**config.mk**
```make
export PLATFORM = ihp-sg13g2
export DESIGN_NAME = pc_sequencer_flat
export DESIGN_NICKNAME = d
export VERILOG_FILES = /design/src/rtl/pc_pkg.sv /design/src/rtl/pc_sequencer_if.sv /design/src/rtl/pc_ras.sv /design/src/rtl/pc_sequencer.sv /design/src/flat_wrapper.sv
export SDC_FILE = /design/constraint.sdc
export NUM_CORES = 1
export LEC_CHECK = 0
export ABC_CLOCK_PERIOD_IN_PS = 2800
export BUFFER_PORTS_ARGS = -buffer_cell sg13g2_buf_2
export CORE_MARGIN = 25
export CORE_UTILIZATION = 38
export CTS_CLUSTER_DIAMETER = 30
export CTS_CLUSTER_SIZE = 6
export DETAILED_ROUTE_END_ITERATION = 10
export GPL_TIMING_DRIVEN = 0
export HOLD_SLACK_MARGIN = 0.1
export SYNTH_ARGS = -nofsm -noshare
export SYNTH_HDL_FRONTEND = slang
export SYNTH_SLANG_ARGS = --single-unit
```
**constraint.sdc**
```tcl
create_clock -name clk -period 2.8 [get_ports clk]
set_clock_uncertainty 0.2 [all_clocks]
set_input_delay 0.56 -clock clk [delete_from_list [all_inputs] [get_ports clk]]
set_output_delay 0.56 -clock clk [all_outputs]
set_load 0.005 [all_outputs]
```
**src/rtl/pc_pkg.sv**
```systemverilog
// Shared types and default constants for the program-counter sequencer.
// Used by pc_sequencer and by pc_ras, which is only built with PC_RAS_EN.
package pc_pkg;

    typedef enum logic [1:0] {
        SEL_BRANCH = 2'b00,
        SEL_JAL    = 2'b01,
        SEL_JALR   = 2'b10,
        SEL_TRAP   = 2'b11
    } redirect_sel_e;

    typedef enum logic [1:0] {
        ST_IDLE = 2'b00,
        ST_RUN  = 2'b01,
        ST_HALT = 2'b10
    } state_e;

    localparam logic [31:0] DEFAULT_RESET_VECTOR = 32'h0000_0000;
    localparam logic [31:0] DEFAULT_TRAP_VECTOR  = 32'h0000_0100;
    localparam int unsigned DEFAULT_INC          = 4;
    localparam int unsigned DEFAULT_RAS_DEPTH    = 4;

    // Fetch addresses must be word aligned.
    function automatic logic is_misaligned(input logic [1:0] low_bits);
        return low_bits != 2'b00;
    endfunction

endpackage

```
**src/rtl/pc_sequencer_if.sv**
```systemverilog
// Redirect/control inputs and fetch outputs of pc_sequencer.
// The RAS signals exist only when PC_RAS_EN is defined.
interface pc_sequencer_if #(
    parameter int unsigned XLEN = 32
) ();

    logic            start;
    logic            halt_req;
    logic            stall;
    logic            redirect_valid;
    logic [1:0]      redirect_sel;
    logic [XLEN-1:0] imm;
    logic [XLEN-1:0] base;
    logic [XLEN-1:0] pc;
    logic [XLEN-1:0] pc_plus_inc;
    logic            fetch_valid;
    logic            misalign_err;
    logic [XLEN-1:0] misalign_addr;
`ifdef PC_RAS_EN
    logic            is_call;
    logic            is_ret;
    logic [XLEN-1:0] ras_pred;
    logic            ras_pred_valid;

    modport master (
        output start, halt_req, stall, redirect_valid, redirect_sel, imm, base, is_call, is_ret,
        input  pc, pc_plus_inc, fetch_valid, misalign_err, misalign_addr, ras_pred,
               ras_pred_valid
    );

    modport slave (
        input  start, halt_req, stall, redirect_valid, redirect_sel, imm, base, is_call, is_ret,
        output pc, pc_plus_inc, fetch_valid, misalign_err, misalign_addr, ras_pred,
               ras_pred_valid
    );
`else
    modport master (
        output start, halt_req, stall, redirect_valid, redirect_sel, imm, base,
        input  pc, pc_plus_inc, fetch_valid, misalign_err, misalign_addr
    );

    modport slave (
        input  start, halt_req, stall, redirect_valid, redirect_sel, imm, base,
        output pc, pc_plus_inc, fetch_valid, misalign_err, misalign_addr
    );
`endif

endinterface

```
**src/rtl/pc_ras.sv**
```systemverilog
// Circular return address stack: overwrites the oldest entry when full,
// occupancy saturates at DEPTH, a call and return together replace the top.
module pc_ras
    import pc_pkg::*;
#(
    parameter int unsigned XLEN  = 32,
    parameter int unsigned DEPTH = DEFAULT_RAS_DEPTH
) (
    input  logic            clk,
    input  logic            areset,
    input  logic            push,
    input  logic            pop,
    input  logic [XLEN-1:0] push_data,
    output logic [XLEN-1:0] top,
    output logic            top_valid
);

    localparam int unsigned PTR_W = (DEPTH > 1) ? $clog2(DEPTH) : 1;
    localparam int unsigned CNT_W = $clog2(DEPTH + 1);

    logic [XLEN-1:0]  mem_q [DEPTH];
    logic [PTR_W-1:0] ptr_q;
    logic [CNT_W-1:0] count_q;
    logic [PTR_W-1:0] ptr_inc;
    logic [PTR_W-1:0] ptr_dec;

    // ptr_q always addresses the current top entry.
    always_comb begin
        ptr_inc = (ptr_q == PTR_W'(DEPTH - 1)) ? '0 : ptr_q + PTR_W'(1);
        ptr_dec = (ptr_q == '0) ? PTR_W'(DEPTH - 1) : ptr_q - PTR_W'(1);
    end

    always_ff @(posedge clk or negedge areset) begin
        if (!areset) begin
            ptr_q   <= '0;
            count_q <= '0;
            for (int unsigned i = 0; i < DEPTH; i++) begin
                mem_q[i] <= '0;
            end
        end else if (push && pop && count_q != '0) begin
            mem_q[ptr_q] <= push_data;
        end else if (push) begin
            mem_q[ptr_inc] <= push_data;
            ptr_q          <= ptr_inc;
            if (count_q < CNT_W'(DEPTH)) begin
                count_q <= count_q + CNT_W'(1);
            end
        end else if (pop && count_q != '0) begin
            ptr_q   <= ptr_dec;
            count_q <= count_q - CNT_W'(1);
        end
    end

    assign top       = mem_q[ptr_q];
    assign top_valid = (count_q != '0);

endmodule

```
**src/rtl/pc_sequencer.sv**
```systemverilog
// Fetch PC generator with branch/JAL/JALR/trap redirects, stall hold and run/halt control.
// Optional return address stack enabled by defining PC_RAS_EN.
module pc_sequencer
    import pc_pkg::*;
#(
    parameter int unsigned     XLEN         = 32,
    parameter logic [XLEN-1:0] RESET_VECTOR = XLEN'(DEFAULT_RESET_VECTOR),
    parameter logic [XLEN-1:0] TRAP_VECTOR  = XLEN'(DEFAULT_TRAP_VECTOR),
    parameter int unsigned     INC          = DEFAULT_INC,
    parameter int unsigned     RAS_DEPTH    = DEFAULT_RAS_DEPTH
) (
    input logic           clk,
    input logic           areset,
    pc_sequencer_if.slave bus
);

    state_e          state_q;
    logic [XLEN-1:0] pc_q;
    logic            fetch_valid_q;
    logic            misalign_err_q;
    logic [XLEN-1:0] misalign_addr_q;

    redirect_sel_e   sel;
    logic [XLEN-1:0] pc_plus_inc;
    logic [XLEN-1:0] rel_sum;
    logic [XLEN-1:0] jalr_sum;
    logic [XLEN-1:0] target;
    logic            target_misaligned;

    assign sel = redirect_sel_e'(bus.redirect_sel);

    always_comb begin
        pc_plus_inc = pc_q + XLEN'(INC);
        rel_sum     = pc_q + bus.imm;
        jalr_sum    = bus.base + bus.imm;
        target      = TRAP_VECTOR;
        unique case (sel)
            SEL_BRANCH, SEL_JAL: target = rel_sum;
            SEL_JALR:            target = {jalr_sum[XLEN-1:1], 1'b0};
            SEL_TRAP:            target = TRAP_VECTOR;
            default:             target = TRAP_VECTOR;
        endcase
        // The trap vector itself is never checked for alignment.
        target_misaligned = bus.redirect_valid && (sel != SEL_TRAP) && is_misaligned(target[1:0]);
    end

    always_ff @(posedge clk or negedge areset) begin
        if (!areset) begin
            state_q         <= ST_IDLE;
            pc_q            <= RESET_VECTOR;
            fetch_valid_q   <= 1'b0;
            misalign_err_q  <= 1'b0;
            misalign_addr_q <= '0;
        end else begin
            misalign_err_q <= 1'b0;
            case (state_q)
                ST_IDLE: begin
                    if (bus.start) begin
                        state_q       <= ST_RUN;
                        fetch_valid_q <= 1'b1;
                    end
                end
                ST_RUN: begin
                    if (target_misaligned) begin
                        pc_q            <= TRAP_VECTOR;
                        misalign_err_q  <= 1'b1;
                        misalign_addr_q <= target;
                    end else if (bus.redirect_valid) begin
                        pc_q <= target;
                    end else if (!bus.stall) begin
                        pc_q <= pc_plus_inc;
                    end
                    if (bus.halt_req) begin
                        state_q       <= ST_HALT;
                        fetch_valid_q <= 1'b0;
                    end
                end
                ST_HALT: begin
                    // Only a trap redirect is honoured while halted, and it keeps us halted.
                    if (bus.redirect_valid && sel == SEL_TRAP) begin
                        pc_q <= TRAP_VECTOR;
                    end else if (bus.start && !bus.halt_req) begin
                        state_q       <= ST_RUN;
                        fetch_valid_q <= 1'b1;
                    end
                end
                default: begin
                    state_q       <= ST_IDLE;
                    fetch_valid_q <= 1'b0;
                end
            endcase
        end
    end

    assign bus.pc            = pc_q;
    assign bus.pc_plus_inc   = pc_plus_inc;
    assign bus.fetch_valid   = fetch_valid_q;
    assign bus.misalign_err  = misalign_err_q;
    assign bus.misalign_addr = misalign_addr_q;

`ifdef PC_RAS_EN
    logic ras_op;
    logic ras_push;
    logic ras_pop;

    // Only an accepted, aligned JAL/JALR touches the stack.
    assign ras_op   = (state_q == ST_RUN) && bus.redirect_valid && !target_misaligned &&
                      (sel == SEL_JAL || sel == SEL_JALR);
    assign ras_push = ras_op && bus.is_call;
    assign ras_pop  = ras_op && bus.is_ret;

    pc_ras #(
        .XLEN (XLEN),
        .DEPTH(RAS_DEPTH)
    ) u_ras (
        .clk      (clk),
        .areset   (areset),
        .push     (ras_push),
        .pop      (ras_pop),
        .push_data(pc_plus_inc),
        .top      (bus.ras_pred),
        .top_valid(bus.ras_pred_valid)
    );
`else
    logic unused_ras_depth;
    assign unused_ras_depth = ^RAS_DEPTH;
`endif

endmodule
```
**src/flat_wrapper.sv**
```systemverilog
// flat-port wrapper written by rule: the top's interface ports become plain ports
module pc_sequencer_flat import pc_pkg::*;
#(
    parameter int unsigned     XLEN         = 32,
    parameter logic [XLEN-1:0] RESET_VECTOR = XLEN'(DEFAULT_RESET_VECTOR),
    parameter logic [XLEN-1:0] TRAP_VECTOR  = XLEN'(DEFAULT_TRAP_VECTOR),
    parameter int unsigned     INC          = DEFAULT_INC,
    parameter int unsigned     RAS_DEPTH    = DEFAULT_RAS_DEPTH
)
  (clk, areset, bus_start, bus_halt_req, bus_stall, bus_redirect_valid, bus_redirect_sel, bus_imm, bus_base, bus_pc, bus_pc_plus_inc, bus_fetch_valid, bus_misalign_err, bus_misalign_addr);
  pc_sequencer_if #(.XLEN(XLEN)) bus_i ();
  input logic clk;
  input logic areset;
  input wire logic [$bits(bus_i.start)-1:0] bus_start;
  input wire logic [$bits(bus_i.halt_req)-1:0] bus_halt_req;
  input wire logic [$bits(bus_i.stall)-1:0] bus_stall;
  input wire logic [$bits(bus_i.redirect_valid)-1:0] bus_redirect_valid;
  input wire logic [$bits(bus_i.redirect_sel)-1:0] bus_redirect_sel;
  input wire logic [$bits(bus_i.imm)-1:0] bus_imm;
  input wire logic [$bits(bus_i.base)-1:0] bus_base;
  output wire logic [$bits(bus_i.pc)-1:0] bus_pc;
  output wire logic [$bits(bus_i.pc_plus_inc)-1:0] bus_pc_plus_inc;
  output wire logic [$bits(bus_i.fetch_valid)-1:0] bus_fetch_valid;
  output wire logic [$bits(bus_i.misalign_err)-1:0] bus_misalign_err;
  output wire logic [$bits(bus_i.misalign_addr)-1:0] bus_misalign_addr;
  assign bus_i.start = bus_start;
  assign bus_i.halt_req = bus_halt_req;
  assign bus_i.stall = bus_stall;
  assign bus_i.redirect_valid = bus_redirect_valid;
  assign bus_i.redirect_sel = bus_redirect_sel;
  assign bus_i.imm = bus_imm;
  assign bus_i.base = bus_base;
  assign bus_pc = bus_i.pc;
  assign bus_pc_plus_inc = bus_i.pc_plus_inc;
  assign bus_fetch_valid = bus_i.fetch_valid;
  assign bus_misalign_err = bus_i.misalign_err;
  assign bus_misalign_addr = bus_i.misalign_addr;
  pc_sequencer #(.XLEN(XLEN), .RESET_VECTOR(RESET_VECTOR), .TRAP_VECTOR(TRAP_VECTOR), .INC(INC), .RAS_DEPTH(RAS_DEPTH)) u_core (.clk(clk), .areset(areset), .bus(bus_i));
endmodule
```
# Yosys cells after proc, flatten, opt, wreduce, memory -nomap -nowiden
# Cells that the tools add are included.
# Widths: inputs -> output; s select.
[word_totals] output_inout_bits=98 ff_bits=68 inputBits=72 elab_cells=51
[classes] muxes=18 n_addsub=3 n_eq_ne=12 reduce_logical=13
[op_table] cell="$mux 32" n=4
[op_table] cell="$pmux 32 s3" n=1
[op_table] cell="$add 32x32->32" n=2
[op_table] cell="$pmux 32 s2" n=1
[op_table] cell="$add 32x3->32 const B" n=1
[op_table] cell="$mux 2" n=4
[op_table] cell="$ne 2x2->1 const B" n=4
[op_table] cell="$eq 2x2->1 const B" n=3
[op_table] cell="$mux 1" n=6
[op_table] cell="$pmux 2 s3" n=1
[op_table] cell="$eq 2x1->1 const B" n=2
[op_table] cell="$logic_and 1x1->1" n=4
[op_table] cell="$logic_not 2->1" n=2
[op_table] cell="$ne 2x1->1 const B" n=2
[op_table] cell="$ne 4x3->1 const B" n=1
[op_table] cell="$reduce_and 4->1" n=1
[op_table] cell="$reduce_bool 2->1" n=2
[op_table] cell="$pmux 1 s3" n=1
[op_table] cell="$reduce_and 3->1" n=1
[op_table] cell="$reduce_and 2->1" n=1
[op_table] cell="$reduce_or 2->1" n=1
[op_table] cell="$logic_not 1->1" n=1

# Longest topological paths before layout
[logic_depth] word_depth=7 ltp_mapped=16 depth_no_buf=13

# Least setup slack after synthesis
# Ideal clock, no wire load.
[synth_path] path_kind="reg-to-output" start="register u_core.pc_q[2], in the netlist u_core.bus.pc[2]" end="output port bus_pc_plus_inc[31]" setup_slack_ns=0.179 arrival_ns=1.861 n_path_buf=4 required_time_ns=2.040 path_stages_with_launch=14 path_cell_list="dfrbpq_1 buf_16 and3_1 buf_2 nand4_1 or2_1 buf_2 nor4_2 and3_1 buf_2 nand2_2 nor2_1 nand3_1 xnor2_1"
[synth_between] elab_chain_len=1
[synth_lines] element="from (decl)" line_no="pc_sequencer.sv:18" text="logic [XLEN-1:0] pc_q;"
[synth_lines] element="from (signal assigned)" line_no="pc_sequencer.sv:69" text="pc_q <= target;"
[synth_lines] element="from (signal assigned)" line_no="pc_sequencer.sv:71" text="pc_q <= pc_plus_inc;"
[synth_lines] element="$add 32x3->32" line_no="pc_sequencer.sv:33" text="pc_plus_inc = pc_q + XLEN'(INC);"
[synth_lines] element="to (decl)" line_no="flat_wrapper.sv:22" text="output wire logic [$bits(bus_i.pc_plus_inc)-1:0] bus_pc_plus_inc;"
# Every way passes these cells.

# Final worst setup path
[layout_path] start="register u_core.pc_q[2], in the netlist u_core.bus.pc[2]" end="output port bus_pc_plus_inc[25]"
# Same word-level chain as after synthesis.

==> results.json <==
{
  "status": "complete, but fails checks",
  "violations": "fanout limit, setup timing",
  "grt_max_degree": 17,
  "timing.rr.start": "u_core.bus.pc[2]",
  "p_per_area_nw_per_um2": 365,
  "combPwrFrac_pct": 46.0,
  "dieArea_sq_um": 54900,
  "crit_arrival_ns": 2.07,
  "post_drt_wl_per_cell_um": 30.7,
  "pwr-share-clk_pct": 21.2,
  "drv_fanout": 1,
  "hold_path.class": "register to register",
  "min_period_over_period_pct": 101,
  "r2r_setup_slack_ns": -0.01,
  "drv_cap": 0,
  "gp_congestion": 0.560,
  "track_usage_pct": 9.54,
  "end_kind": "primary output",
  "sw_frac_of_total_pct": 34.4,
  "grt_pass1_wl_mm": 58.1,
  "via_count": 8270,
  "antenna_found_initial": 0,
  "dp_hpwl_mm": 32.4,
  "overflow": 0,
  "postLayoutCoreUtil_pct": 49.1,
  "core_area_sq_um": 33300,
  "p_leak_nw": 1150,
  "cts_inserted_buffers": 17,
  "nWellTaps": 0,
  "synth_area_sq_um": 12900,
  "die_w_um": 234,
  "cts_tree": "built",
  "reg2reg_depth": 26,
  "period_needed_ns": 2.83,
  "final_layout_size_suffix_gt1_share_pct": 18.7,
  "area_growth_pct": 26.8,
  "slew_headroom_pct": 84.7,
  "synth_seq_area_share_pct": 24.7,
  "die_y_um": 234,
  "num-fill-cells": 2076,
  "cts-root-buf": "buf_8",
  "rsz0062_at_grt": "yes",
  "clockBufferDepth": 2,
  "yosys_warnings": 1,
  "yosys.cell_types.count": 38,
  "worstHoldEndpoint": "u_core.bus.misalign_addr[23]",
  "p_seq_share_pct": 32.8,
  "required_ns": 2.04,
  "hp-start": "u_core.bus.misalign_addr[23]",
  "fmax_mhz": 353,
  "drv_slew": 0,
  "drt_iter0_markers": 520,
  "finalHoldViolCount": 0,
  "max_slew.worst_pin.slew_ns": 0.384,
  "ir_drop_mv": 6.74,
  "setup_slack_ns": -0.0322,
  "port_buffers": 133,
  "critPathLaunchType": "register",
  "p_int_w": 0.00391,
  "fin_nets": 1387,
  "whs_ns": 0.0976,
  "clk_latency_ns": 0.31,
  "path_clk_slew_ns": 0.03,
  "antenna_cells": 0,
  "drc": 0,
  "wl_mm": 40.7,
  "fp-row-count": 48,
  "path_max_fanout": 3,
  "drt_pass1_iterations": 5,
  "avgSynthCellArea_sq_um": 12.7,
  "path_class": "register to primary output",
  "ant_nets": 0,
  "vias_per_cell": 6.23,
  "synthFlopType": "dfrbpq_1",
  "ios": 170,
  "grt_pass1_vias": 7753,
  "r2r-end": "u_core.bus.pc[23]",
  "ys_ff_latch": 65,
  "initial_core_util_pct": 38.8,
  "htree_levels": 4,
  "syn_inst": 1016,
  "setup_viol": 6,
  "hold_buffers": 0,
  "multi_input_area_sq_um": 8300,
  "min_path_cells": 2,
  "clock_sinks": 65,
  "seq_area_sq_um": 3190,
  "p_switching_w": 0.00205
}
## per-stage QoR
stage               area (sq um)  setup WS [ns]  TNS [ns]  total power [W]  instances
floorplan                  12900          0.179         0          0.00351       1019
global placement           14100         -0.741    -11.06          0.00446       1152
detailed placement         14600         -0.802    -19.42          0.00456       1215
CTS                        15900        -0.0212   -0.0362          0.00588       1287
global route               16300         -0.183     -2.40          0.00630       1328
finish                     16300        -0.0322   -0.0940          0.00596       1328
## routing by layer
| metal | up-vias | routed length, um | share of wire (%) | track usage (%) |
|---|---|---|---|---|
| Metal4 | 4 | 2270 | 5.6 | 0.470 |
| Metal1 | 4109 | - | - | - |
| Metal5 | - | 11 | 0.027 | 0 |
| Metal2 | 3831 | 20000 | 49 | 23.3 |
| Metal3 | 326 | 18400 | 45 | 15.3 |
## registers in the layout (all words and copies together) (netlist names)
name and flops:
u_core.bus.misalign_err 1, u_core.bus.misalign_addr 32, u_core.state_q 2, u_core.bus.pc 30
## kinds of logic (layout without fill, tap and decap cells)
kind of cell / count (synthesis) / count (layout) / synth area share (%)
compound gates: 287 / 287 / 22.5
mux: 12 / 12 / 1.70
other cells: 1 / 4 / 0.0563
flops: 65 / 65 / 24.7
simple gates: 350 / 350 / 23.5
xor+xnor: 141 / 141 / 15.9
buf+inv: 160 / 469 / 11.7
## what timing repair did
item | CTS | global route
setup endpoints to repair | 46 | 40
setup buffers | 45 | 47
endpoints found under the hold margin | 0 | 0
pin swaps | 31 | 49
gates resized for setup | 39 | 26
## area by class of cell
| cell class | instances | share of cell area, % |
|---|---|---|
| inverters | 50 | 1.66 |
| repair buffers | 286 | 15.8 |
| plain buffers | 101 | 6.97 |
| multi-input cells | 790 | 50.8 |
| clock buffers | 17 | 4.58 |
| tie cells | 4 | 0.178 |
| clock inverters | 15 | 0.499 |
| flip-flops and latches | 65 | 19.5 |
## cells in the final DEF, fill, tap and decap left out, types with 4 or more instances in the layout
cell / instances
a21o_1: 34
a21oi_1: 68
a21oi_2: 8
a221oi_1: 17
a22oi_1: 47
and2_1: 16
and3_1: 15
buf_1: 192
buf_16: 20
buf_2: 151
buf_4: 16
buf_8: 23
dfrbpq_1: 61
dfrbpq_2: 4
inv_1: 65
mux2_1: 11
nand2_1: 80
nand2_2: 6
nand2b_1: 10
nand3_1: 35
nand3b_1: 4
nand4_1: 13
nor2_1: 102
nor2_2: 5
nor2b_1: 7
nor3_1: 25
nor3_2: 4
nor4_1: 4
o21ai_1: 113
or2_1: 7
tielo: 4
xnor2_1: 103
xor2_1: 38
## worst max-delay path by stage
stage,from,endpoint,slack [ns],cells after the start
2_1_floorplan,u_core.bus.pc[2],bus_pc_plus_inc[31],0.18,13
4_1_cts,bus_imm[0],u_core.bus.misalign_addr[31],-0.02,18
5_1_grt,bus_imm[0],u_core.bus.misalign_addr[31],-0.18,18
3_3_place_gp,bus_base[0],u_core.bus.misalign_addr[31],-0.74,15
6_report,u_core.bus.pc[2],bus_pc_plus_inc[25],-0.03,13
3_5_place_dp,bus_imm[2],u_core.bus.misalign_addr[31],-0.80,15
## critical path: stages (launching register included)
cell and delay [ns]:
dfrbpq_2 0.20, buf_8 0.07, and3_2 0.14, nand4_1 0.16
or2_2 0.22, nor4_2 0.16, buf_2 0.13, and2_2 0.10
buf_1 0.07, buf_1 0.07, nor2b_2 0.11, nand2_2 0.09
xnor2_1 0.13, buf_2 0.12
## cell usage after synthesis (4+ instances only)
| cell | number | share of area, % |
|---|---|---|
| a21o_1 | 34 | 3.3 |
| a21oi_1 | 76 | 5.3 |
| a221oi_1 | 17 | 1.9 |
| a22oi_1 | 47 | 4.0 |
| and2_1 | 18 | 1.3 |
| and3_1 | 17 | 1.7 |
| buf_1 | 74 | 4.2 |
| buf_2 | 6 | 0.42 |
| buf_4 | 12 | 1.4 |
| buf_8 | 13 | 2.4 |
| dfrbpq_1 | 65 | 25 |
| inv_1 | 50 | 2.1 |
| mux2_1 | 11 | 1.5 |
| nand2_1 | 85 | 4.8 |
| nand2b_1 | 10 | 0.70 |
| nand3_1 | 35 | 2.5 |
| nand3b_1 | 4 | 0.39 |
| nand4_1 | 13 | 1.1 |
| nor2_1 | 105 | 5.9 |
| nor2b_1 | 8 | 0.56 |
| nor3_1 | 28 | 2.0 |
| nor4_1 | 4 | 0.34 |
| o21ai_1 | 113 | 7.9 |
| or2_1 | 8 | 0.56 |
| xnor2_1 | 103 | 12 |
| xor2_1 | 38 | 4.3 |
## power by group through the flow
stage	Clock (W)	Sequential [W]	Combinational [W]
floorplan	0	0.00194	0.00157
global placement	0	0.00194	0.00251
detailed placement	0	0.00195	0.00260
CTS	0.00127	0.00195	0.00267
global route	0.00132	0.00199	0.00300
finish	0.00126	0.00196	0.00274
No activity file was read; power rests on OpenSTA's default activity.
